Note: the PDK is modified. The flow below ran on ASAP7 with modified .lib files, in which the cells' delays, pin capacitances and power were randomly rescaled. The results are therefore not those of the original ASAP7. The other PDK files (.lef, .gds, wire RC) are unchanged.

--- src/rtl/wishbone_regfile_slave.sv ---
// Wishbone register-file slave: DEPTH-word window at BASE_ADDR, wait states, incrementing bursts, byte lanes.
// Define WB_REGFILE_ERR_EN to flag out-of-range strobes on err_o; otherwise err_o is tied low.
module wishbone_regfile_slave #(
   parameter int ADDRESS_WIDTH = 16,
   parameter int DATA_WIDTH    = 8,
   parameter int DATA_BYTES    = 1,
   parameter int DEPTH         = 16,
   parameter int BASE_ADDR     = 0,
   parameter int WAIT_STATES   = 1
) (
   input  logic                     clk_i,
   input  logic                     rst_n_i,
   input  logic [ADDRESS_WIDTH-1:0] adr_i,
   input  logic [DATA_WIDTH-1:0]    dat_i,
   output logic [DATA_WIDTH-1:0]    dat_o,
   input  logic                     we_i,
   input  logic [DATA_BYTES-1:0]    sel_i,
   input  logic                     stb_i,
   input  logic                     cyc_i,
   input  logic [2:0]               cti_i,
   output logic                     ack_o,
   output logic                     err_o
);

   localparam int PW = (DEPTH > 1) ? $clog2(DEPTH) : 1;
   localparam logic [3:0] WAIT_INIT = (WAIT_STATES > 0) ? 4'(WAIT_STATES - 1) : 4'd0;

   typedef enum logic [1:0] {S_IDLE, S_WAIT, S_ACK, S_BURST} state_t;

   state_t                   state_q, state_d;
   logic [3:0]               cnt_q, cnt_d;
   logic [PW-1:0]            ptr_q, ptr_d, ptr_inc;
   logic [ADDRESS_WIDTH-1:0] off;
   logic                     in_range, hit, ld_rd, wr_en;
   logic [DATA_WIDTH-1:0]    mem [DEPTH];

   assign off      = adr_i - ADDRESS_WIDTH'(BASE_ADDR);
   assign in_range = off < ADDRESS_WIDTH'(DEPTH);
   assign hit      = cyc_i & stb_i & in_range;
   // Burst pointer wraps inside the file even when DEPTH is not a power of two.
   assign ptr_inc  = (ptr_q == PW'(DEPTH - 1)) ? '0 : ptr_q + PW'(1);

   always_ff @(posedge clk_i or negedge rst_n_i) begin
      if (!rst_n_i) begin
         state_q <= S_IDLE;
         cnt_q   <= '0;
         ack_o   <= 1'b0;
      end else begin
         // NOTE: sequential state uses non-blocking assignments so every flop samples pre-edge values.
         state_q <= state_d;
         cnt_q   <= cnt_d;
         ack_o   <= (state_d == S_ACK) || (state_d == S_BURST);
      end
   end

   always_comb begin
      // NOTE: every output of this block gets a default first, so no path can infer a latch.
      state_d = state_q;
      cnt_d   = cnt_q;
      ptr_d   = ptr_q;
      ld_rd   = 1'b0;
      wr_en   = 1'b0;
      case (state_q)
         S_IDLE: begin
            if (hit) begin
               ptr_d = off[PW-1:0];
               if (WAIT_STATES == 0) begin
                  state_d = S_ACK;
                  ld_rd   = ~we_i;
               end else begin
                  state_d = S_WAIT;
                  cnt_d   = WAIT_INIT;
               end
            end
         end
         S_WAIT: begin
            if (!hit) begin
               state_d = S_IDLE;
            end else if (cnt_q == 4'd0) begin
               state_d = S_ACK;
               ptr_d   = off[PW-1:0];
               ld_rd   = ~we_i;
            end else begin
               cnt_d = cnt_q - 4'd1;
            end
         end
         default: begin
            // ACK and BURST: a beat completes only while the master still strobes.
            if (!(cyc_i && stb_i)) begin
               state_d = S_IDLE;
            end else begin
               wr_en = we_i;
               if (cti_i == 3'b010) begin
                  state_d = S_BURST;
                  ptr_d   = ptr_inc;
                  ld_rd   = ~we_i;
               end else begin
                  state_d = S_IDLE;
               end
            end
         end
      endcase
   end

   always_ff @(posedge clk_i or negedge rst_n_i) begin
      if (!rst_n_i) begin
         // NOTE: the file is cleared on reset, so it is built from flops rather than a RAM macro.
         for (int i = 0; i < DEPTH; i++) mem[i] <= '0;
         dat_o <= '0;
         ptr_q <= '0;
      end else begin
         if (wr_en) begin
            for (int b = 0; b < DATA_BYTES; b++) begin
               if (sel_i[b]) mem[ptr_q][8*b +: 8] <= dat_i[8*b +: 8];
            end
         end
         if (ld_rd) dat_o <= mem[ptr_d];
         ptr_q <= ptr_d;
      end
   end

`ifdef WB_REGFILE_ERR_EN
   logic err_d;
   // Raised only from IDLE, where the next state is IDLE too, so ack_o and err_o never coincide.
   assign err_d = (state_q == S_IDLE) & cyc_i & stb_i & ~in_range;

   always_ff @(posedge clk_i or negedge rst_n_i) begin
      if (!rst_n_i) err_o <= 1'b0;
      else          err_o <= err_d;
   end
`else
   assign err_o = 1'b0;
`endif

endmodule
--- config.mk ---
export PLATFORM = asap7
export DESIGN_NAME = wishbone_regfile_slave
export DESIGN_NICKNAME = d
export VERILOG_FILES = /design/src/rtl/wishbone_regfile_slave.sv
export SDC_FILE = /design/constraint.sdc
export NUM_CORES = 1
export LEC_CHECK = 0
export BUFFER_PORTS_ARGS = -buffer_cell BUFx2_ASAP7_75t_R
export CAP_MARGIN = 30
export CORE_MARGIN = 1
export CORE_UTILIZATION = 47
export CORNER = TC
export DETAILED_ROUTE_END_ITERATION = 12
export PLACE_DENSITY = 0.75
export SKIP_LAST_GASP = 1
export SLEW_MARGIN = 15
export SYNTH_ARGS = -nofsm -noshare
export SYNTH_HDL_FRONTEND = slang
export SYNTH_SLANG_ARGS = --single-unit
export TC_NLDM_LIB_FILES = /design/modified/asap7sc7p5t_AO_RVT_TT_nldm_211120.lib /design/modified/asap7sc7p5t_INVBUF_RVT_TT_nldm_220122.lib /design/modified/asap7sc7p5t_OA_RVT_TT_nldm_211120.lib /design/modified/asap7sc7p5t_SIMPLE_RVT_TT_nldm_211120.lib /design/modified/asap7sc7p5t_SEQ_RVT_TT_nldm_220123.lib
export TNS_END_PERCENT = 10
--- constraint.sdc ---
# times in ps, capacitances in fF
create_clock -name clk_i -period 1070 [get_ports clk_i]
set_input_delay 107 -clock clk_i [delete_from_list [all_inputs] [get_ports clk_i]]
set_output_delay 107 -clock clk_i [all_outputs]
set_load 5 [all_outputs]
--- asap7_excerpts/config.mk ---
# From asap7/config.mk (excerpt)
# The design's config.mk overrides what is set with ?=.
export DONT_USE_CELLS          = *x1p*_ASAP7* *xp*_ASAP7*
export DONT_USE_CELLS          += SDF* ICG*
export IO_PLACER_H             ?= M4
export IO_PLACER_V             ?= M5
export MIN_ROUTING_LAYER       ?= M2
export MIN_CLK_ROUTING_LAYER   ?= M4
export MAX_ROUTING_LAYER       ?= M7
--- asap7_excerpts/tech.lef ---
# From asap7/lef/asap7_tech_1x_201209.lef (excerpt)
LAYER M2
  TYPE ROUTING ;
  DIRECTION HORIZONTAL ;
  WIDTH 0.018 ;
  PITCH 0.045 0.036 ;
END M2
LAYER M3
  TYPE ROUTING ;
  DIRECTION VERTICAL ;
  PITCH 0.036 ;
  WIDTH 0.018 ;
END M3
LAYER M4
  TYPE ROUTING ;
  DIRECTION HORIZONTAL ;
  PITCH 0.048 ;
  WIDTH 0.024 ;
END M4
LAYER M5
  TYPE ROUTING ;
  DIRECTION VERTICAL ;
  PITCH 0.048 ;
  WIDTH 0.024 ;
END M5
LAYER M6
  TYPE ROUTING ;
  DIRECTION HORIZONTAL ;
  PITCH 0.064 ;
  WIDTH 0.032 ;
END M6
LAYER M7
  TYPE ROUTING ;
  DIRECTION VERTICAL ;
  PITCH 0.064 ;
  WIDTH 0.032 ;
  TYPE ROUTING ;
  DIRECTION VERTICAL ;
END M7
# From asap7/lef/asap7sc7p5t_28_R_1x_220121a.lef (excerpt)
SITE asap7sc7p5t
  CLASS CORE ;
  SIZE 0.054 BY 0.270 ;
END asap7sc7p5t
--- asap7_excerpts/setRC.tcl ---
# From asap7/setRC.tcl (excerpt)
# kohm/um and fF/um, for estimates until the routed wires are extracted.
set_layer_rc -layer M2 -resistance 4.62311E-02 -capacitance 1.84542E-01
set_layer_rc -layer M3 -resistance 3.63251E-02 -capacitance 1.53955E-01
set_layer_rc -layer M4 -resistance 2.03083E-02 -capacitance 1.89434E-01
set_layer_rc -layer M5 -resistance 1.93005E-02 -capacitance 1.71593E-01
set_layer_rc -layer M6 -resistance 1.18619E-02 -capacitance 1.76146E-01
set_layer_rc -layer M7 -resistance 1.25311E-02 -capacitance 1.47030E-01
set_wire_rc -signal -resistance 3.23151E-02 -capacitance 1.73323E-01
set_wire_rc -clock -resistance 5.13971E-02 -capacitance 1.44549E-01
--- asap7_excerpts/modified/cells.lib ---
/* modified .lib (not the original values) */
/* An excerpt, not the whole library; the values are the modified ones that the flow read. It holds,
   for a selection of cell families, the type with the most total area after synthesis of run 1.
   Some cells of the worst setup path after synthesis of run 1 are included. Some of that path's
   arcs have their delay table, with only the index points near the path's slews and loads. Of an
   arc's conditions, only those that set its delay on the path are kept. The other tables are
   samples, cut to their first index points. All files have the units and conditions of the first.
   Other cells, attributes and tables are omitted. */
/* /design/modified/asap7sc7p5t_AO_RVT_TT_nldm_211120.lib (modified) */
library (asap7sc7p5t_AO_RVT_TT_nldm_211120) {
  delay_model : table_lookup;
  capacitive_load_unit (1,ff);
  leakage_power_unit : "1pW";
  time_unit : "1ps";
  voltage_unit : "1V";
  nom_voltage : 0.7;
  lu_table_template (delay_template_7x7_x1) {
    variable_1 : input_net_transition;
    variable_2 : total_output_net_capacitance;
  }
  power_lut_template (power_template_7x7_x1) {
    variable_1 : input_transition_time;
    variable_2 : total_output_net_capacitance;
  }
  cell (AO21x1_ASAP7_75t_R) {
    area : 0.08748;
    leakage_power () {
      value : 205.053;
    }
    pin (Y) {
      direction : output;
      function : "(A1 * A2) + (B)";
      max_capacitance : 46.08;
      internal_power () {
        related_pin : "B";
        when : "(!A1 * !A2)";
        rise_power (power_template_7x7_x1) {
          index_1 ("5, 10, 20");
          index_2 ("0.72, 1.44, 2.88");
          values ( \
            "0.0727718, 0.0756907, 0.0780804", \
            "0.0697766, 0.0725306, 0.0750082", \
            "0.0668419, 0.069163, 0.0722894" \
          );
        }
      }
    }
    pin (A1) {
      direction : input;
      capacitance : 0.689471;
    }
    pin (A2) {
      direction : input;
      capacitance : 0.706825;
    }
    pin (B) {
      direction : input;
      capacitance : 0.707714;
    }
  }
  cell (AOI221x1_ASAP7_75t_R) {
    area : 0.20412;
    pin (Y) {
      direction : output;
      function : "(!A1 * !B1 * !C) + (!A1 * !B2 * !C) + (!A2 * !B1 * !C) + (!A2 * !B2 * !C)";
      max_capacitance : 46.08;
      timing () {
        related_pin : "B2";
        timing_sense : negative_unate;
        timing_type : combinational;
        when : "(A1 * !A2 * B1 * !C)";
        cell_rise (delay_template_7x7_x1) {
          index_1 ("10, 20");
          index_2 ("0.72, 1.44, 2.88");
          values ( \
            "18.7491, 24.0673, 34.6092", \
            "22.0017, 27.372, 37.8925" \
          );
        }
      }
    }
    pin (A1) {
      direction : input;
      capacitance : 1.09402;
    }
    pin (A2) {
      direction : input;
      capacitance : 1.03597;
    }
    pin (B1) {
      direction : input;
      capacitance : 1.09363;
    }
    pin (B2) {
      direction : input;
      capacitance : 1.04297;
    }
    pin (C) {
      direction : input;
      capacitance : 1.07787;
    }
  }
}
/* /design/modified/asap7sc7p5t_INVBUF_RVT_TT_nldm_220122.lib (modified) */
library (asap7sc7p5t_INVBUF_RVT_TT_nldm_211120) {
  lu_table_template (delay_template_7x7_x1) {
    variable_1 : input_net_transition;
    variable_2 : total_output_net_capacitance;
  }
  cell (BUFx2_ASAP7_75t_R) {
    area : 0.0729;
    leakage_power () {
      value : 158.254;
    }
    pin (Y) {
      direction : output;
      function : "A";
      max_capacitance : 92.16;
    }
    pin (A) {
      direction : input;
      capacitance : 0.59305;
    }
  }
  cell (BUFx6f_ASAP7_75t_R) {
    area : 0.1458;
    pin (Y) {
      direction : output;
      function : "A";
      max_capacitance : 184.32;
      timing () {
        related_pin : "A";
        timing_sense : positive_unate;
        timing_type : combinational;
        cell_fall (delay_template_7x7_x1) {
          index_1 ("10, 20, 40");
          index_2 ("5.76, 11.52");
          values ( \
            "18.3413, 21.8073", \
            "21.6006, 25.067", \
            "27.2341, 30.8209" \
          );
        }
      }
    }
    pin (A) {
      direction : input;
      capacitance : 1.33519;
    }
  }
  cell (INVx1_ASAP7_75t_R) {
    area : 0.04374;
    leakage_power () {
      value : 58.321;
    }
    pin (Y) {
      direction : output;
      function : "!A";
      max_capacitance : 46.08;
    }
    pin (A) {
      direction : input;
      capacitance : 0.638526;
    }
  }
  cell (INVx3_ASAP7_75t_R) {
    area : 0.0729;
    pin (Y) {
      direction : output;
      function : "!A";
      max_capacitance : 92.16;
      timing () {
        related_pin : "A";
        timing_sense : negative_unate;
        timing_type : combinational;
        cell_fall (delay_template_7x7_x1) {
          index_1 ("80, 160");
          index_2 ("5.76, 11.52, 23.04");
          values ( \
            "22.1866, 31.5608, 45.3485", \
            "29.4092, 42.5266, 61.5921" \
          );
        }
      }
    }
    pin (A) {
      direction : input;
      capacitance : 1.81987;
    }
  }
}
/* /design/modified/asap7sc7p5t_OA_RVT_TT_nldm_211120.lib (modified) */
library (asap7sc7p5t_OA_RVT_TT_nldm_211120) {
  lu_table_template (delay_template_7x7_x1) {
    variable_1 : input_net_transition;
    variable_2 : total_output_net_capacitance;
  }
  cell (OA211x2_ASAP7_75t_R) {
    area : 0.11664;
    pin (Y) {
      direction : output;
      function : "(A1 * B * C) + (A2 * B * C)";
      max_capacitance : 92.16;
      timing () {
        related_pin : "B";
        timing_sense : positive_unate;
        timing_type : combinational;
        when : "(A1 * A2 * C)";
        cell_fall (delay_template_7x7_x1) {
          index_1 ("10, 20, 40");
          index_2 ("1.44, 2.88");
          values ( \
            "40.5189, 44.9659", \
            "44.1494, 48.5749", \
            "52.5006, 56.8676" \
          );
        }
      }
    }
    pin (A1) {
      direction : input;
      capacitance : 0.614996;
    }
    pin (A2) {
      direction : input;
      capacitance : 0.651304;
    }
    pin (B) {
      direction : input;
      capacitance : 0.496203;
    }
    pin (C) {
      direction : input;
      capacitance : 0.509612;
    }
  }
  cell (OAI21x1_ASAP7_75t_R) {
    area : 0.11664;
    leakage_power () {
      value : 247.95;
    }
    pin (Y) {
      direction : output;
      function : "(!A1 * !A2) + (!B)";
      max_capacitance : 46.08;
      timing () {
        related_pin : "A1";
        timing_sense : negative_unate;
        timing_type : combinational;
        cell_fall (delay_template_7x7_x1) {
          index_1 ("10, 20, 40");
          index_2 ("0.72, 1.44, 2.88");
          values ( \
            "9.66035, 12.0446, 16.6618", \
            "11.5073, 14.2971, 19.228", \
            "14.2775, 17.6904, 23.4963" \
          );
        }
      }
    }
    pin (A1) {
      direction : input;
      capacitance : 1.40162;
    }
    pin (A2) {
      direction : input;
      capacitance : 1.20015;
    }
    pin (B) {
      direction : input;
      capacitance : 1.57587;
    }
  }
}
/* /design/modified/asap7sc7p5t_SIMPLE_RVT_TT_nldm_211120.lib (modified) */
library (asap7sc7p5t_SIMPLE_RVT_TT_nldm_211120) {
  lu_table_template (delay_template_7x7_x1) {
    variable_1 : input_net_transition;
    variable_2 : total_output_net_capacitance;
  }
  power_lut_template (power_template_7x7_x1) {
    variable_1 : input_transition_time;
    variable_2 : total_output_net_capacitance;
  }
  cell (AND2x2_ASAP7_75t_R) {
    area : 0.08748;
    leakage_power () {
      value : 272.611;
    }
    pin (Y) {
      direction : output;
      function : "(A * B)";
      max_capacitance : 92.16;
      timing () {
        related_pin : "A";
        timing_sense : positive_unate;
        timing_type : combinational;
        cell_rise (delay_template_7x7_x1) {
          index_1 ("5, 10, 20");
          index_2 ("1.44, 2.88, 5.76");
          values ( \
            "26.6854, 31.6061, 40.1555", \
            "28.3488, 33.2547, 41.837", \
            "31.5191, 36.4166, 44.977" \
          );
        }
      }
    }
    pin (A) {
      direction : input;
      capacitance : 0.507492;
    }
    pin (B) {
      direction : input;
      capacitance : 0.552638;
    }
  }
  cell (NAND2x1_ASAP7_75t_R) {
    area : 0.08748;
    leakage_power () {
      value : 155.1;
    }
    pin (Y) {
      direction : output;
      function : "(!A) + (!B)";
      max_capacitance : 46.08;
      timing () {
        related_pin : "A";
        timing_sense : negative_unate;
        timing_type : combinational;
        cell_rise (delay_template_7x7_x1) {
          index_1 ("5, 10, 20");
          index_2 ("0.72, 1.44, 2.88");
          values ( \
            "7.47151, 9.60574, 13.7684", \
            "8.7066, 10.9109, 15.0597", \
            "11.3405, 13.5032, 17.7034" \
          );
        }
      }
    }
    pin (A) {
      direction : input;
      capacitance : 1.20802;
    }
    pin (B) {
      direction : input;
      capacitance : 1.2082;
    }
  }
  cell (NOR2x1_ASAP7_75t_R) {
    area : 0.08748;
    leakage_power () {
      value : 91.0897;
    }
    pin (Y) {
      direction : output;
      function : "(!A * !B)";
      max_capacitance : 46.08;
      timing () {
        related_pin : "A";
        timing_sense : negative_unate;
        timing_type : combinational;
        cell_rise (delay_template_7x7_x1) {
          index_1 ("5, 10");
          index_2 ("0.72, 1.44, 2.88");
          values ( \
            "8.26157, 10.759, 15.6791", \
            "9.60001, 12.1172, 17.0628" \
          );
        }
      }
      internal_power () {
        related_pin : "B";
        rise_power (power_template_7x7_x1) {
          index_1 ("5, 10");
          index_2 ("0.72, 1.44");
          values ( \
            "0.161938, 0.165111", \
            "0.156803, 0.161687" \
          );
        }
      }
    }
    pin (A) {
      direction : input;
      capacitance : 1.05143;
    }
    pin (B) {
      direction : input;
      capacitance : 1.06804;
    }
  }
  cell (OR4x1_ASAP7_75t_R) {
    area : 0.10206;
    leakage_power () {
      value : 108.369;
    }
    pin (Y) {
      direction : output;
      function : "(A) + (B) + (C) + (D)";
      max_capacitance : 46.08;
      timing () {
        related_pin : "D";
        timing_sense : positive_unate;
        timing_type : combinational;
        cell_fall (delay_template_7x7_x1) {
          index_1 ("5, 10, 20");
          index_2 ("0.72, 1.44");
          values ( \
            "35.9405, 39.9299", \
            "36.9309, 40.9079", \
            "38.758, 42.7555" \
          );
        }
      }
    }
    pin (A) {
      direction : input;
      capacitance : 0.524634;
    }
    pin (B) {
      direction : input;
      capacitance : 0.485632;
    }
    pin (C) {
      direction : input;
      capacitance : 0.482044;
    }
    pin (D) {
      direction : input;
      capacitance : 0.499164;
    }
  }
  cell (TIEHIx1_ASAP7_75t_R) {
    area : 0.04374;
    leakage_power () {
      value : 1.01713;
    }
    pin (H) {
      direction : output;
      function : "1";
    }
  }
  cell (XNOR2x2_ASAP7_75t_R) {
    area : 0.16038;
    leakage_power () {
      value : 309.863;
    }
    pin (Y) {
      direction : output;
      function : "(A * B) + (!A * !B)";
      max_capacitance : 92.16;
      timing () {
        related_pin : "A";
        timing_sense : positive_unate;
        timing_type : combinational;
        when : "B";
        cell_rise (delay_template_7x7_x1) {
          index_1 ("5, 10");
          index_2 ("1.44, 2.88, 5.76");
          values ( \
            "27.2598, 31.8603, 39.7608", \
            "28.6971, 33.297, 41.199" \
          );
        }
      }
    }
    pin (A) {
      direction : input;
      capacitance : 0.836483;
    }
    pin (B) {
      direction : input;
      capacitance : 0.808699;
    }
  }
}
/* /design/modified/asap7sc7p5t_SEQ_RVT_TT_nldm_220123.lib (modified) */
library (asap7sc7p5t_SEQ_RVT_TT_nldm_220123) {
  lu_table_template (delay_template_7x7) {
    variable_1 : input_net_transition;
    variable_2 : total_output_net_capacitance;
  }
  power_lut_template (passive_power_template_7x1) {
    variable_1 : input_transition_time;
  }
  cell (DFFASRHQNx1_ASAP7_75t_R) {
    area : 0.37908;
    leakage_power () {
      value : 328.953;
    }
    pin (QN) {
      direction : output;
      function : "IQN";
      max_capacitance : 46.08;
      timing () {
        related_pin : "CLK";
        timing_sense : non_unate;
        timing_type : rising_edge;
        cell_rise (delay_template_7x7) {
          index_1 ("5, 10, 20");
          index_2 ("0.72, 1.44, 2.88");
          values ( \
            "62.5689, 68.8966, 79.302", \
            "64.6731, 70.9986, 81.4111", \
            "68.7666, 75.1133, 85.5146" \
          );
        }
      }
    }
    pin (CLK) {
      direction : input;
      capacitance : 0.402722;
      internal_power () {
        when : "(!D * !RESETN * !SETN * !QN)";
        rise_power (passive_power_template_7x1) {
          index_1 ("5, 10");
          values ( \
            "0.261674, 0.258826" \
          );
        }
      }
    }
    pin (D) {
      direction : input;
      capacitance : 0.488661;
    }
    pin (RESETN) {
      direction : input;
      capacitance : 0.643617;
    }
    pin (SETN) {
      direction : input;
      capacitance : 0.939122;
    }
    ff (IQN,IQNN) {
      clear : "!SETN";
      clocked_on : "CLK";
      next_state : "!D";
      preset : "!RESETN";
    }
  }
}
# results with the modified .lib
# Word-level counts from Yosys, hierarchy flattened
# Index checks and enable logic that the tools add are counted.
# totals
ff_bits,147
elab_cells,79
# classes
addsub,2
n_lt_le_gt_ge,4
eq_ne,8
n_mux,30
bitwise_logic,5
reduce_logical,9
# op_table
cell,count
128-bit bitwise mux,1
4-bit two-way mux,9
8-bit binary-select mux with 4-bit select,1
8-bit demux with 4-bit select,1
8-bit two-way mux,3
16-bit by 5-bit less-than comparator with 1-bit output (second input constant),1
4-bit case mux with 2 select lines,2
5-bit greater-or-equal comparator (second input constant),2
2-bit two-way mux,5
4-bit NOT with 5-bit output,2
1-bit two-way mux,6
2-bit != test (second input constant),3
5-bit by 1-bit less-than comparator with 1-bit output (second input constant),1
4-bit by 1-bit adder with 4-bit output (second input constant),1
2-bit == test (second input constant),2
4-bit == test (second input constant),1
4-bit logical NOT,1
2-bit case mux with 2 select lines,1
4-bit AND reduction,1
4-bit by 1-bit subtractor with 4-bit output (second input constant),1
3-bit by 2-bit == test with 1-bit output (second input constant),1
1-bit AND,2
2-bit by 1-bit == test with 1-bit output (second input constant),1
1-bit logical AND,2
other kinds (7),7

# Longest topological paths before layout
# Gate-level depths: netlist of run 1.
# depth
ltp_word,9
depth_mapped,12
ltp_nobuf,9

# Least setup slack after synthesis of run 1
# Ideal clock, no wire load.
# synth_timing
path_type,input-to-reg
startpoint,in adr_i[10]
endpoint,reg dat_o[0]
arrival_time_ps,456.5
t_required_ps,1036.8
slack_ps,580.3
path_stages,11
cell_sequence,OR4x1 OR4x1 BUFx3 OA211x2 AOI221x1 INVx3 BUFx6f AOI211x1 OAI21x1 OA211x2 AOI221x1
# synth_via
elab_chain_cells,8
elab_cells_between_ends,11
# synth_rtl
element,line_no,source
start: declaration,13,"input logic [ADDRESS_WIDTH-1:0] adr_i,"
16-bit by 5-bit less-than comparator with 1-bit output *,38,assign in_range = off < ADDRESS_WIDTH'(DEPTH);
1-bit AND *,39,assign hit = cyc_i & stb_i & in_range;
4-bit two-way mux (on tied branches),"77, 65",
4-bit case mux with 2 select lines,63,case (state_q)
4-bit NOT with 5-bit output (not written as such),117,if (ld_rd) dat_o <= mem[ptr_d];
8-bit binary-select mux with 4-bit select,117,
8-bit two-way mux (not written as such) (2 in a row),117,
end signal: assignment,117,
end: declaration,15,"output logic [DATA_WIDTH-1:0] dat_o,"
# Every way passes the cells marked *; elsewhere a longest branch is shown, timed or not. The select of a mux whose other input is x is not followed.
# A chain may end at the register's enable or synchronous reset.

# Worst setup path in the final report of run 1
# layout_timing
startpoint,reg ptr_q[0]
endpoint,reg dat_o[0]
# layout_via
elab_chain_cells,9
elab_cells_between_ends,13
# layout_rtl
element,line_no,source
start: declaration,32,"logic [PW-1:0] ptr_q, ptr_d, ptr_inc;"
start signal: assignment,118,ptr_q <= ptr_d;
4-bit by 1-bit adder with 4-bit output / 4-bit == test (equally long branches),41,assign ptr_inc = (ptr_q == PW'(DEPTH - 1)) ? '0 : ptr_q + PW'(1);
4-bit two-way mux,41,
4-bit two-way mux,93,if (cti_i == 3'b010) begin
4-bit two-way mux,89,if (!(cyc_i && stb_i)) begin
4-bit case mux with 2 select lines *,63,
4-bit NOT with 5-bit output (not written as such) *,117,
8-bit binary-select mux with 4-bit select *,117,
8-bit two-way mux (not written as such) * (2 in a row),117,
# Marks and branches as above.

# Use of the excerpt's cells after synthesis of run 1
# synth_cell_usage
cell_type,count,area_um2
DFFASRHQNx1,146,55.346
NOR2x1,145,12.685
AO21x1,143,12.510
AND2x2,54,4.724
BUFx2,57,4.155
OR4x1,21,2.143
AOI221x1,10,2.041
OAI21x1,17,1.983
OA211x2,11,1.283
INVx1,24,1.050
NAND2x1,6,0.525
XNOR2x2,2,0.321
BUFx6f,2,0.292
INVx3,1,0.073
TIEHIx1,1,0.044
other types (19),139,16.432
total,779,115.605

# Worst setup path after synthesis of run 1, arc by arc
# Ideal clock, no wire load.
# synth_path_start
path_type,input-to-reg
port_arrival_ps,107.0
# synth_path_arcs
cell_type,pins,edges,input_transition_ps,output_load_fF,arc_delay_ps,out_arrival_ps
OR4x1,D->Y,fall->fall,0.0,0.50,33.7,140.7
OR4x1,D->Y,fall->fall,12.2,0.70,37.2,177.9
BUFx3,A->Y,fall->fall,13.6,7.38,25.3,203.2
OA211x2,A1->Y,fall->fall,19.3,1.08,37.5,240.8
AOI221x1,C->Y,fall->rise,15.8,5.85,57.4,298.1
INVx3,A->Y,rise->fall,110.7,8.59,30.3,328.4
BUFx6f,A->Y,fall->fall,35.2,10.92,29.1,357.5
AOI211x1,B->Y,fall->rise,16.3,1.40,25.0,382.5
OAI21x1,A1->Y,rise->fall,38.0,0.49,12.9,395.4
OA211x2,B->Y,fall->fall,18.1,1.04,42.2,437.6
AOI221x1,B2->Y,fall->rise,15.7,0.49,18.9,456.5
# synth_path_end
arrival_time_ps,456.5
t_required_ps,1036.8
slack_ps,580.3

# results with the modified .lib
==> impl_metrics.csv, run 1 <==
group,metric,value,unit
logic_synthesis,synth_top_area_frac,0.479,
critical_path,critPathLaunchType,"register",
critical_path,path_class,"reg2reg",
logic_synthesis,synth-main-ff-cell,"DFFASRHQNx1",
power_and_ir_drop,ir_drop,1.68,mV
power_and_ir_drop,power_frac_seq,0.515,
critical_path,crit_arrival,656,ps
timing,worst-slew-pin-transition,264,ps
die,start_util,0.481,
critical_path,timing.rr.start,"ptr_q[0]",
timing,period_minus_slack,607,ps
power_and_ir_drop,power.density,2110,nW/um^2
finish,drive_gt1_frac,0.173,
drt,via_per_inst,7.73,
critical_path,critPathCaptureType,"register",
grt,grt_max_degree,69,
timing,period_share,0.567,
logic_synthesis,synth_compound_area_frac,0.217,
critical_path,critPathMaxFanout,33,
placement,portBuffers,41,
power_and_ir_drop,p_int,195,uW
power_and_ir_drop,comb_power_share,0.068,
cts,path_clk_slew,13,ps
grt,grt_pass1_vias,7074,
cts,cts_max_level,4,
grt,grt_pass1_wl,4040,um
logic_synthesis,synthTopCellsByArea,"DFFASRHQNx1 48%, NOR2x1 11%, AO21x1 11%",
drt,wl,2620,um
critical_path,reg2reg_to,"dat_o[0]",
critical_path,rrSetupSlack,463,ps
finish,nNetsFinal,956,
critical_path,reg2reg_depth,10,
grt,grt_use_total,0.101,
power_and_ir_drop,p_clk_frac,0.417,
finish,seqCellArea,55.3,sq um
die,core,240,sq um
placement,place_ws,437,ps
timing,finalSetupTns,0,ps
critical_path,required,1120,ps
cts,clk_latency,80,ps
logic_synthesis,synth_area_per_cell,0.148,sq um
logic_synthesis,synthAdderAreaFrac,0,
die,die_h,17.7,um
logic_synthesis,async_flop_share,1.00,
timing,fin_ws,463,ps
min_path,holdCritPathClass,"in2async",
cts,clock-root-buffer,"BUFx4",
die,pin_count,43,
drt,postRouteAntennaNets,0,
power_and_ir_drop,leakage,0.139,uW
grt,grt_remaining_overflow,0,
timing,fmax,1650,MHz
drt,wl_per_cell,2.50,um
critical_path,critPathLaunch,"ptr_q[0]",
finish,n_antenna_cell,0,
logic_synthesis,syn_area,116,sq um
drt,drc,0,
timing,finClkSkew,5.46,ps
power_and_ir_drop,p_sw_frac,0.285,
cts,clock_sinks,146,
die,die_w,17.7,um
logic_synthesis,yosys_warnings,1,
flow_run,maxCapViolations,0,
die,die-area,313,sq um
logic_synthesis,synth_cells,779,
finish,syn2layout_area_growth,11.5,%
timing,maxSlewViolCount,0,
drt,vias,8108,
logic_synthesis,yosysUniqueCellTypes,34,
die,rows,57,
cts,cts_resized,0,
cts,postCtsSetupRepairBufs,0,
finish,n_fill_cell,1195,
logic_synthesis,synth_xor_area_frac,0.00429,
finish,multi_input_area,53.5,sq um
run_status,status,"complete, no violations",
timing,rsz0062_at_grt,"no",
power_and_ir_drop,p_switching,77.6,uW
logic_synthesis,synth-seq-area-share,0.479,
cts,cts_tree,"built",
logic_synthesis,synthSimpleGateAreaFrac,0.241,
cts,hold_buffers,0,
drt,dr.pass1.iters,4,
timing,setup_viol,0,
logic_synthesis,synth_comb_area_leader,"simple AND/OR/NAND/NOR gates",
drt,drt_iter0_markers,275,
logic_synthesis,yosysTopAreaCell,"DFFASRHQNx1",
cts,cts_buffers,17,
timing,slew_headroom,0.174,
placement,gp_congestion,0.595,
placement,dp_hpwl,1680,um
timing,hold_violations,0,
logic_synthesis,synth-seq-cells,146,
cts,clk_path_buf_depth,2,
power by group through the flow:
stage	clock [uW]	combinational, uW	sequential, uW
finish	114	18.6	140
global route	120	19.9	140
CTS	115	18.4	140
detailed placement	0	18.3	143
global placement	0	17.6	143
floorplan	0	11.3	143
per-stage QoR:
stage               hold slack (ps)  area, sq um  std cells  utilization  total power, uW
floorplan                      73.2          122        924            -              154
global placement               77.0          123       1015        0.514              161
detailed placement             76.6          124       1017        0.516              161
CTS                            46.9          128       1048        0.535              273
global route                   43.1          129       1049        0.537              280
finish                         38.8          129       1049        0.537              272
how the worst max path moves through the flow:
stage	slack, ps	endpoint	depth (start not counted)
6_report	463	dat_o[0]	10
5_1_grt	449	dat_o[3]	10
4_1_cts	460	dat_o[3]	10
3_5_place_dp	437	dat_o[3]	11
3_3_place_gp	443	dat_o[3]	11
2_1_floorplan	580	dat_o[0]	11
cell type report:
| cell class | count | share of cell area |
|---|---|---|
| multi-input combinational | 535 | 0.415 |
| tap | 114 | 0.0258 |
| timing repair buffer | 51 | 0.0364 |
| tie | 147 | 0.0499 |
| clock inverter | 11 | 0.00690 |
| clock buffer | 20 | 0.0278 |
| sequential | 146 | 0.429 |
| inverter | 25 | 0.00871 |
routing by layer:
layer	routed length [um]	vias up	global-route usage
M5	69	0	0.0252
M7	0	-	0
M3	1280	634	0.193
M6	0	0	0
M1	-	2848	-
M4	317	48	0.0263
M2	952	4578	0.251
logic make-up after synthesis:
kind of cell,count (synthesis)
xor gates and xnor gates,3
AOI/OAI and AO/OA,227
buffers and inverters,96
DFF,146
and+or+nand+nor,305
other,2
Yosys cell counts, types with 2 or more instances:
cell type and n:
AND4x1 43, BUFx6f 2, BUFx3 11, AOI22x1 2, BUFx2 57, AOI21x1 4
AND3x1 10, AND2x2 54, OA21x2 5, OAI22x1 2, AOI221x1 10, NAND2x1 6
OR4x1 21, OR5x1 2, OAI21x1 17, AO21x1 143, AOI211x1 32, OR2x2 4
OA211x2 11, XNOR2x2 2, INVx1 24, OR3x1 16, NOR2x1 145, DFFASRHQNx1 146
cells in the final DEF, fill, tap and decap left out, types with 2 or more instances in the layout:
master       count
AOI211x1        32
BUFx3            8
AND2x2          54
INVx3            6
OR3x1           16
AOI21x1          4
BUFx10          16
AND4x1          43
OR2x2            4
NOR2x1         145
INVx4            3
NAND2x1          6
OA211x2         11
INVx5            2
AOI221x1        10
DFFASRHQNx1    146
OAI21x1         17
BUFx2           43
OR4x1           21
AO21x1         143
XNOR2x2          2
AND3x1          10
TIEHIx1        146
INVx1           24
BUFx16f          2
OR5x1            2
OA21x2           5
AOI22x1          2
OAI22x1          2
critical path, stage by stage (launching register included):
cell	delay [ps]
DFFASRHQNx1	115
INVx1	45
AND4x1	58
AOI22x1	22
BUFx3	44
NAND3x1	30
INVx1	80
AND2x2	70
OR4x1	40
AND4x1	32
AOI221x1	20
registers in the layout, summed over array words and instances, names as in the netlist:
signal and flops:
mem 128, dat_o 8, cnt_q 4, ptr_q 4
ack_o 1, state_q 1
No activity file was read; power rests on OpenSTA's default activity.
==> run 2, diff against run 1 <==
--- a/config.mk
+++ b/config.mk
@@ -5,6 +5,7 @@
 export SDC_FILE = /design/constraint.sdc
 export NUM_CORES = 1
 export LEC_CHECK = 0
+export ABC_AREA = 1
 export BUFFER_PORTS_ARGS = -buffer_cell BUFx2_ASAP7_75t_R
 export CAP_MARGIN = 30
 export CORE_MARGIN = 1
==> constraint.sdc (replaced) <==
# times in ps, capacitances in fF
create_clock -name clk_i -period 635 [get_ports clk_i]
set_input_delay 63.5 -clock clk_i [delete_from_list [all_inputs] [get_ports clk_i]]
set_output_delay 63.5 -clock clk_i [all_outputs]
set_load 5 [all_outputs]
# results with the modified .lib
==> impl_metrics.csv, run 2 <==
group,metric,value,unit
run_status,status,"complete, no violations",
die,rows,62,
logic_synthesis,synth_top_area_frac,0.404,
logic_synthesis,synth-seq-cells,146,
critical_path,critPathLaunchType,"register",
critical_path,path_class,"reg2reg",
logic_synthesis,async_flop_share,1.00,
timing,period_minus_slack,472,ps
grt,grt_use_total,0.0913,
finish,top_register,"mem",
cts,cts_max_level,4,
timing,hold_violations,0,
die,pin_count,43,
timing,rsz0062_at_grt,"no",
placement,portBuffers,41,
cts,cts_resized,0,
logic_synthesis,synth-seq-area-share,0.404,
grt,grt_max_degree,147,
critical_path,cpPeakStageDelay,115,ps
critical_path,required,691,ps
grt,grt_pass1_vias,7638,
finish,nNetsFinal,1071,
critical_path,reg2reg_depth,13,
finish,syn2layout_area_growth,9.93,%
placement,gp_congestion,0.561,
timing,maxSlewViolCount,0,
logic_synthesis,yosysMostFrequentCell,"NAND2x1",
die,die-area,364,sq um
logic_synthesis,synthTopCellsByArea,"DFFASRHQNx1 40%, NAND3x1 22%, NAND2x1 16%",
flow_run,maxCapViolations,0,
logic_synthesis,syn_area,137,sq um
finish,stdcell_count,1175,
timing,worst-slew-pin-transition,254,ps
finish,reg_top3,"mem: 128 flops, dat_o: 8 flops",
timing,fmax,2120,MHz
grt,grt_pass1_wl,4210,um
logic_synthesis,synth-main-ff-cell,"DFFASRHQNx1",
die,die_h,19.1,um
power_and_ir_drop,power.density,3040,nW/um^2
critical_path,cp_slowest_cell,"DFFASRHQNx1",
logic_synthesis,synth_area_per_cell,0.156,sq um
drt,wl_per_cell,2.28,um
finish,fin_area,150,sq um
critical_path,timing.rr.start,"ptr_q[0]",
finish,n_antenna_cell,0,
critical_path,path_cells,"INVx1 -> NAND3x1 -> NAND2x1 -> NOR2x1 -> NOR3x1 -> BUFx6f -> NAND3x1 -> NAND3x1 -> NAND3x1 -> NAND3x1 -> NAND2x1 -> NAND2x1 -> NAND2x1",
timing,setup_viol,0,
cts,clock_sinks,146,
logic_synthesis,synth_cells,880,
timing,finClkSkew,6.35,ps
grt,grt_remaining_overflow,0,
critical_path,critPathLaunch,"ptr_q[0]",
placement,postPlaceCellArea,145,sq um
placement,dp_hpwl,1700,um
finish,layout_common_cells,"258 x NAND2x1, 184 x NAND3x1, 146 x DFFASRHQNx1, 146 x TIEHIx1, 129 x OA21x2",
logic_synthesis,yosysTopAreaCell,"DFFASRHQNx1",
timing,period_share,0.743,
drt,wl,2670,um
power_and_ir_drop,ir_drop,1.50,mV
finish,drive_gt1_frac,0.229,
critical_path,critPathCaptureType,"register",
die,start_util,0.481,
placement,post-place-cells,1139,
min_path,holdCritPathClass,"in2async",
critical_path,cpLargestDelayFamily,"simple AND/OR/NAND/NOR gates",
power_and_ir_drop,leakage,0.189,uW
die,core,285,sq um
drt,vias,8544,
critical_path,crit_cells,13,
critical_path,cpMostUsedCell,"NAND3x1",
timing,finalSetupTns,0,ps
timing,slew_headroom,0.207,
drt,drt_iter0_markers,201,
finish,n_fill_cell,1366,
finish,final_util,0.529,
drt,postRouteAntennaNets,0,
drt,dr.pass1.iters,3,
timing,hold_slack,14.1,ps
cts,clock-root-buffer,"BUFx4",
cts,cts_tree,"built",
logic_synthesis,yosysUniqueCellTypes,33,
critical_path,cp.buffers_inverters,2,
drt,via_per_inst,7.27,
logic_synthesis,yosys_warnings,1,
finish,largest_register_ffs,128,
logic_synthesis,synthTopCellsByCount,"258 x NAND2x1, 184 x NAND3x1, 146 x DFFASRHQNx1",
cts,clk_path_buf_depth,2,
die,die_w,19.1,um
cts,path_clk_slew,15,ps
drt,drc,0,
cts,cts_buffers,17,
critical_path,crit_arrival,528,ps
critical_path,critPathMaxFanout,64,
cts,clk_latency,81,ps
finish,layout.cells.most_common,"NAND2x1",
==> run 2: changes by cell type in the layout (fill, tap and decap cells not counted), moves of 16 or more <==
cell	before	now
AOI211x1	32	0
OA21x2	5	129
AO21x1	143	12
NAND2x1	6	258
AND2x2	54	2
OAI21x1	17	1
NAND3x1	1	184
NOR2x1	145	26
OR4x1	21	0
AND4x1	43	0
==> run 2: cell families after synthesis <==
logic type / Yosys count / share of synthesized area
buffers and inverters: 89 / 0.0554
XOR/XNOR: 1 / 0.00117
flip-flops: 146 / 0.404
other: 2 / 0.000639
AO/OA/AOI/OAI: 145 / 0.108
AND/OR/NAND/NOR: 497 / 0.431
==> run 2: worst min-delay path, cell delays in order <==
cell	delay [ps]
BUFx2	12
BUFx3	13
BUFx2	15
BUFx6f	22
==> run 2: stage by stage <==
stage                     worst slack [ps]  total power, uW
after global routing                   165              469
final                                  163              458
after floorplan                        272              248
after detailed placement               186              260
after CTS                              179              458
after global placement                 189              260
==> run 2: power by group <==
part | switching [uW] | internal [uW]
registers | 0.358 | 225
logic | 24.9 | 5.05
clock network | 111 | 90.6
total | 137 | 321
==> run 2: cell type report <==
| cell class | instances | area, sq um | share of cell area |
|---|---|---|---|
| tap | 124 | 3.62 | 0.0240 |
| inverter | 32 | 1.59 | 0.0106 |
| sequential | 146 | 55.3 | 0.368 |
| clock buffer | 19 | 3.60 | 0.0239 |
| clock inverter | 13 | 1.12 | 0.00746 |
| multi-input combinational | 643 | 73.9 | 0.491 |
| tie | 147 | 6.43 | 0.0427 |
| timing repair buffer | 51 | 4.90 | 0.0326 |
==> run 2: final timing paths <==
| check | endpoint | slack, ps |
|---|---|---|
| setup / recovery | dat_o[3] | 163 |
| hold / removal | mem[26] | 14 |
| setup reg to reg | dat_o[3] | 163 |
| hold reg to reg | cnt_q[3] | 72 |
| max in group asynchronous | ptr_q[0] | 501 |
| min in group clk_i | ack_o | 32 |
==> run 2: per-layer routing <==
metal  track usage  up-vias  wire, um
M4          0.0175       34       247
M7               0        -         0
M6               0        0         0
M1               -     3073         -
M3           0.183      481      1320
M5          0.0152        0        34
M2           0.229     4956      1070
==> run 2: timing repair <==
item,4_1_cts,5_1_grt
endpoints found under the hold margin,0,39
setup buffers,0,0
hold buffers,0,2
==> run 3, diff against run 2 <==
==> constraint.sdc (replaced) <==
# times in ps, capacitances in fF
create_clock -name clk_i -period 450 [get_ports clk_i]
set_input_delay 45 -clock clk_i [delete_from_list [all_inputs] [get_ports clk_i]]
set_output_delay 45 -clock clk_i [all_outputs]
set_load 5 [all_outputs]
# results with the modified .lib
==> impl_metrics.csv, run 3 (synthesis gave the netlist of run 2 again) <==
group,metric,value,unit
die,start_util,0.481,
die,die-area,364,sq um
timing,finClkSkew,5.93,ps
critical_path,reg2reg_to,"dat_o[1]",
drt,wl_per_cell,2.30,um
finish,layout_common_cells,"258 x NAND2x1, 184 x NAND3x1, 146 x DFFASRHQNx1, 146 x TIEHIx1, 129 x OA21x2",
cts,path_clk_slew,15,ps
critical_path,cp-endpoint,"dat_o[1]",
timing,fmax,2460,MHz
min_path,holdCritPathClass,"in2reg",
finish,syn2layout_area_growth,10.4,%
cts,clk_path_buf_depth,2,
timing,rsz0062_at_grt,"no",
run_status,status,"complete, no violations",
cts,cts_max_level,4,
flow_run,maxCapViolations,0,
timing,worst-slew-pin-transition,208,ps
timing,hold_slack,8.89,ps
critical_path,crit_arrival,462,ps
cts,clock_sinks,146,
placement,portBuffers,41,
die,core,285,sq um
timing,period_share,0.902,
grt,grt_pass1_vias,7700,
die,pin_count,43,
cts,clk_latency,81,ps
die,rows,62,
finish,nNetsFinal,1082,
die,die_w,19.1,um
power_and_ir_drop,ir_drop,2.00,mV
finish,multi_input_area,73.9,sq um
critical_path,required,506,ps
grt,grt_remaining_overflow,0,
timing,period_minus_slack,406,ps
drt,via_per_inst,7.27,
finish,drive_gt1_frac,0.237,
critical_path,critPathCaptureType,"register",
critical_path,timing.rr.start,"cnt_q[0]",
cts,clock-root-buffer,"BUFx4",
power_and_ir_drop,power.density,4180,nW/um^2
cts,cts_buffers,17,
finish,n_antenna_cell,0,
power_and_ir_drop,leakage,0.192,uW
placement,gp_congestion,0.560,
drt,postRouteAntennaNets,0,
drt,vias,8628,
critical_path,reg2reg_depth,14,
cts,postCtsSetupRepairBufs,0,
critical_path,critPathMaxFanout,64,
drt,drt_iter0_markers,155,
grt,grt_use_total,0.0928,
finish,reg_top3,"mem: 128 flops, dat_o: 8 flops",
timing,setup_viol,0,
finish,seqCellArea,55.3,sq um
drt,drc,0,
placement,dp_hpwl,1800,um
die,die_h,19.1,um
grt,grt_max_degree,90,
drt,wl,2730,um
finish,layout.cells.most_common,"NAND2x1",
finish,largest_register_ffs,128,
cts,cts_tree,"built",
critical_path,critPathLaunchType,"register",
timing,slew_headroom,0.349,
finish,top_register,"mem",
critical_path,critPathLaunch,"cnt_q[0]",
timing,finalSetupTns,0,ps
critical_path,path_class,"reg2reg",
timing,maxSlewViolCount,0,
grt,grt_pass1_wl,4260,um
critical_path,rrSetupSlack,44,ps
timing,hold_violations,0,
drt,dr.pass1.iters,3,
finish,n_fill_cell,1400,
==> run 3: changes by cell type in the layout (fill, tap and decap cells not counted), sizes merged <==
cell,delta
BUF,+11
==> run 3: worst min path at each step <==
stage | start | to | depth (start not counted)
floorplan | rst_n_i | ack_o | 0
global placement | rst_n_i | mem[75] | 1
detailed placement | rst_n_i | mem[75] | 1
CTS | adr_i[1] | ptr_q[1] | 3
global route | adr_i[1] | ptr_q[1] | 3
finish | adr_i[1] | ptr_q[1] | 3
==> run 3: layout make-up <==
| type | instances | area share |
|---|---|---|
| Tap cell | 124 | 0.0239 |
| Tie cell | 147 | 0.0426 |
| Clock inverter | 13 | 0.00627 |
| Inverter | 32 | 0.0105 |
| Multi-Input combinational cell | 643 | 0.489 |
| Clock buffer | 19 | 0.0233 |
| Sequential cell | 146 | 0.366 |
| Timing Repair Buffer | 62 | 0.0381 |
==> run 3: per-stage QoR <==
step,worst slack [ps],cells,power [uW],utilization,instance area (sq um)
2_1_floorplan,86.9,1025,350,-,143
3_3_place_gp,71.9,1149,367,0.514,146
3_5_place_dp,68.3,1149,367,0.514,146
4_1_cts,62.8,1186,633,0.531,151
5_1_grt,35.7,1186,648,0.531,151
6_report,44.0,1186,631,0.531,151
==> run 3: power by group <==
| group | total (uW) | switching, uW | internal (uW) |
|---|---|---|---|
| logic | 41.8 | 35.7 | 5.92 |
| clock network | 271 | 149 | 121 |
| registers | 319 | 0.371 | 318 |
| total | 631 | 185 | 446 |
==> run 3: worst max-delay path, cell delays in order, from the launching register on <==
cell	delay [ps]
DFFASRHQNx1	99
NAND2x2	24
NOR3x2	21
NAND3x2	23
NAND2x1	13
NOR2x1	11
NOR2x1	18
BUFx24	37
NAND3x1	32
NAND3x1	12
NAND3x1	16
NAND3x1	11
NAND2x1	11
NAND2x1	8
NAND2x1	8
==> run 3: timing repair <==
action,CTS,global route
hold buffers,5,0
gates resized for setup,0,0
endpoints found under the hold margin,57,0
==> run 3: layer usage <==
layer / GRT usage / share of wire / vias up / routed length, um
M1: - / - / 3095 / -
M2: 0.229 / 0.40 / 5014 / 1080
M3: 0.188 / 0.50 / 482 / 1360
M4: 0.0205 / 0.091 / 37 / 247
M5: 0.0152 / 0.013 / 0 / 36
M6: 0 / 0 / 0 / 0
M7: 0 / 0 / - / 0
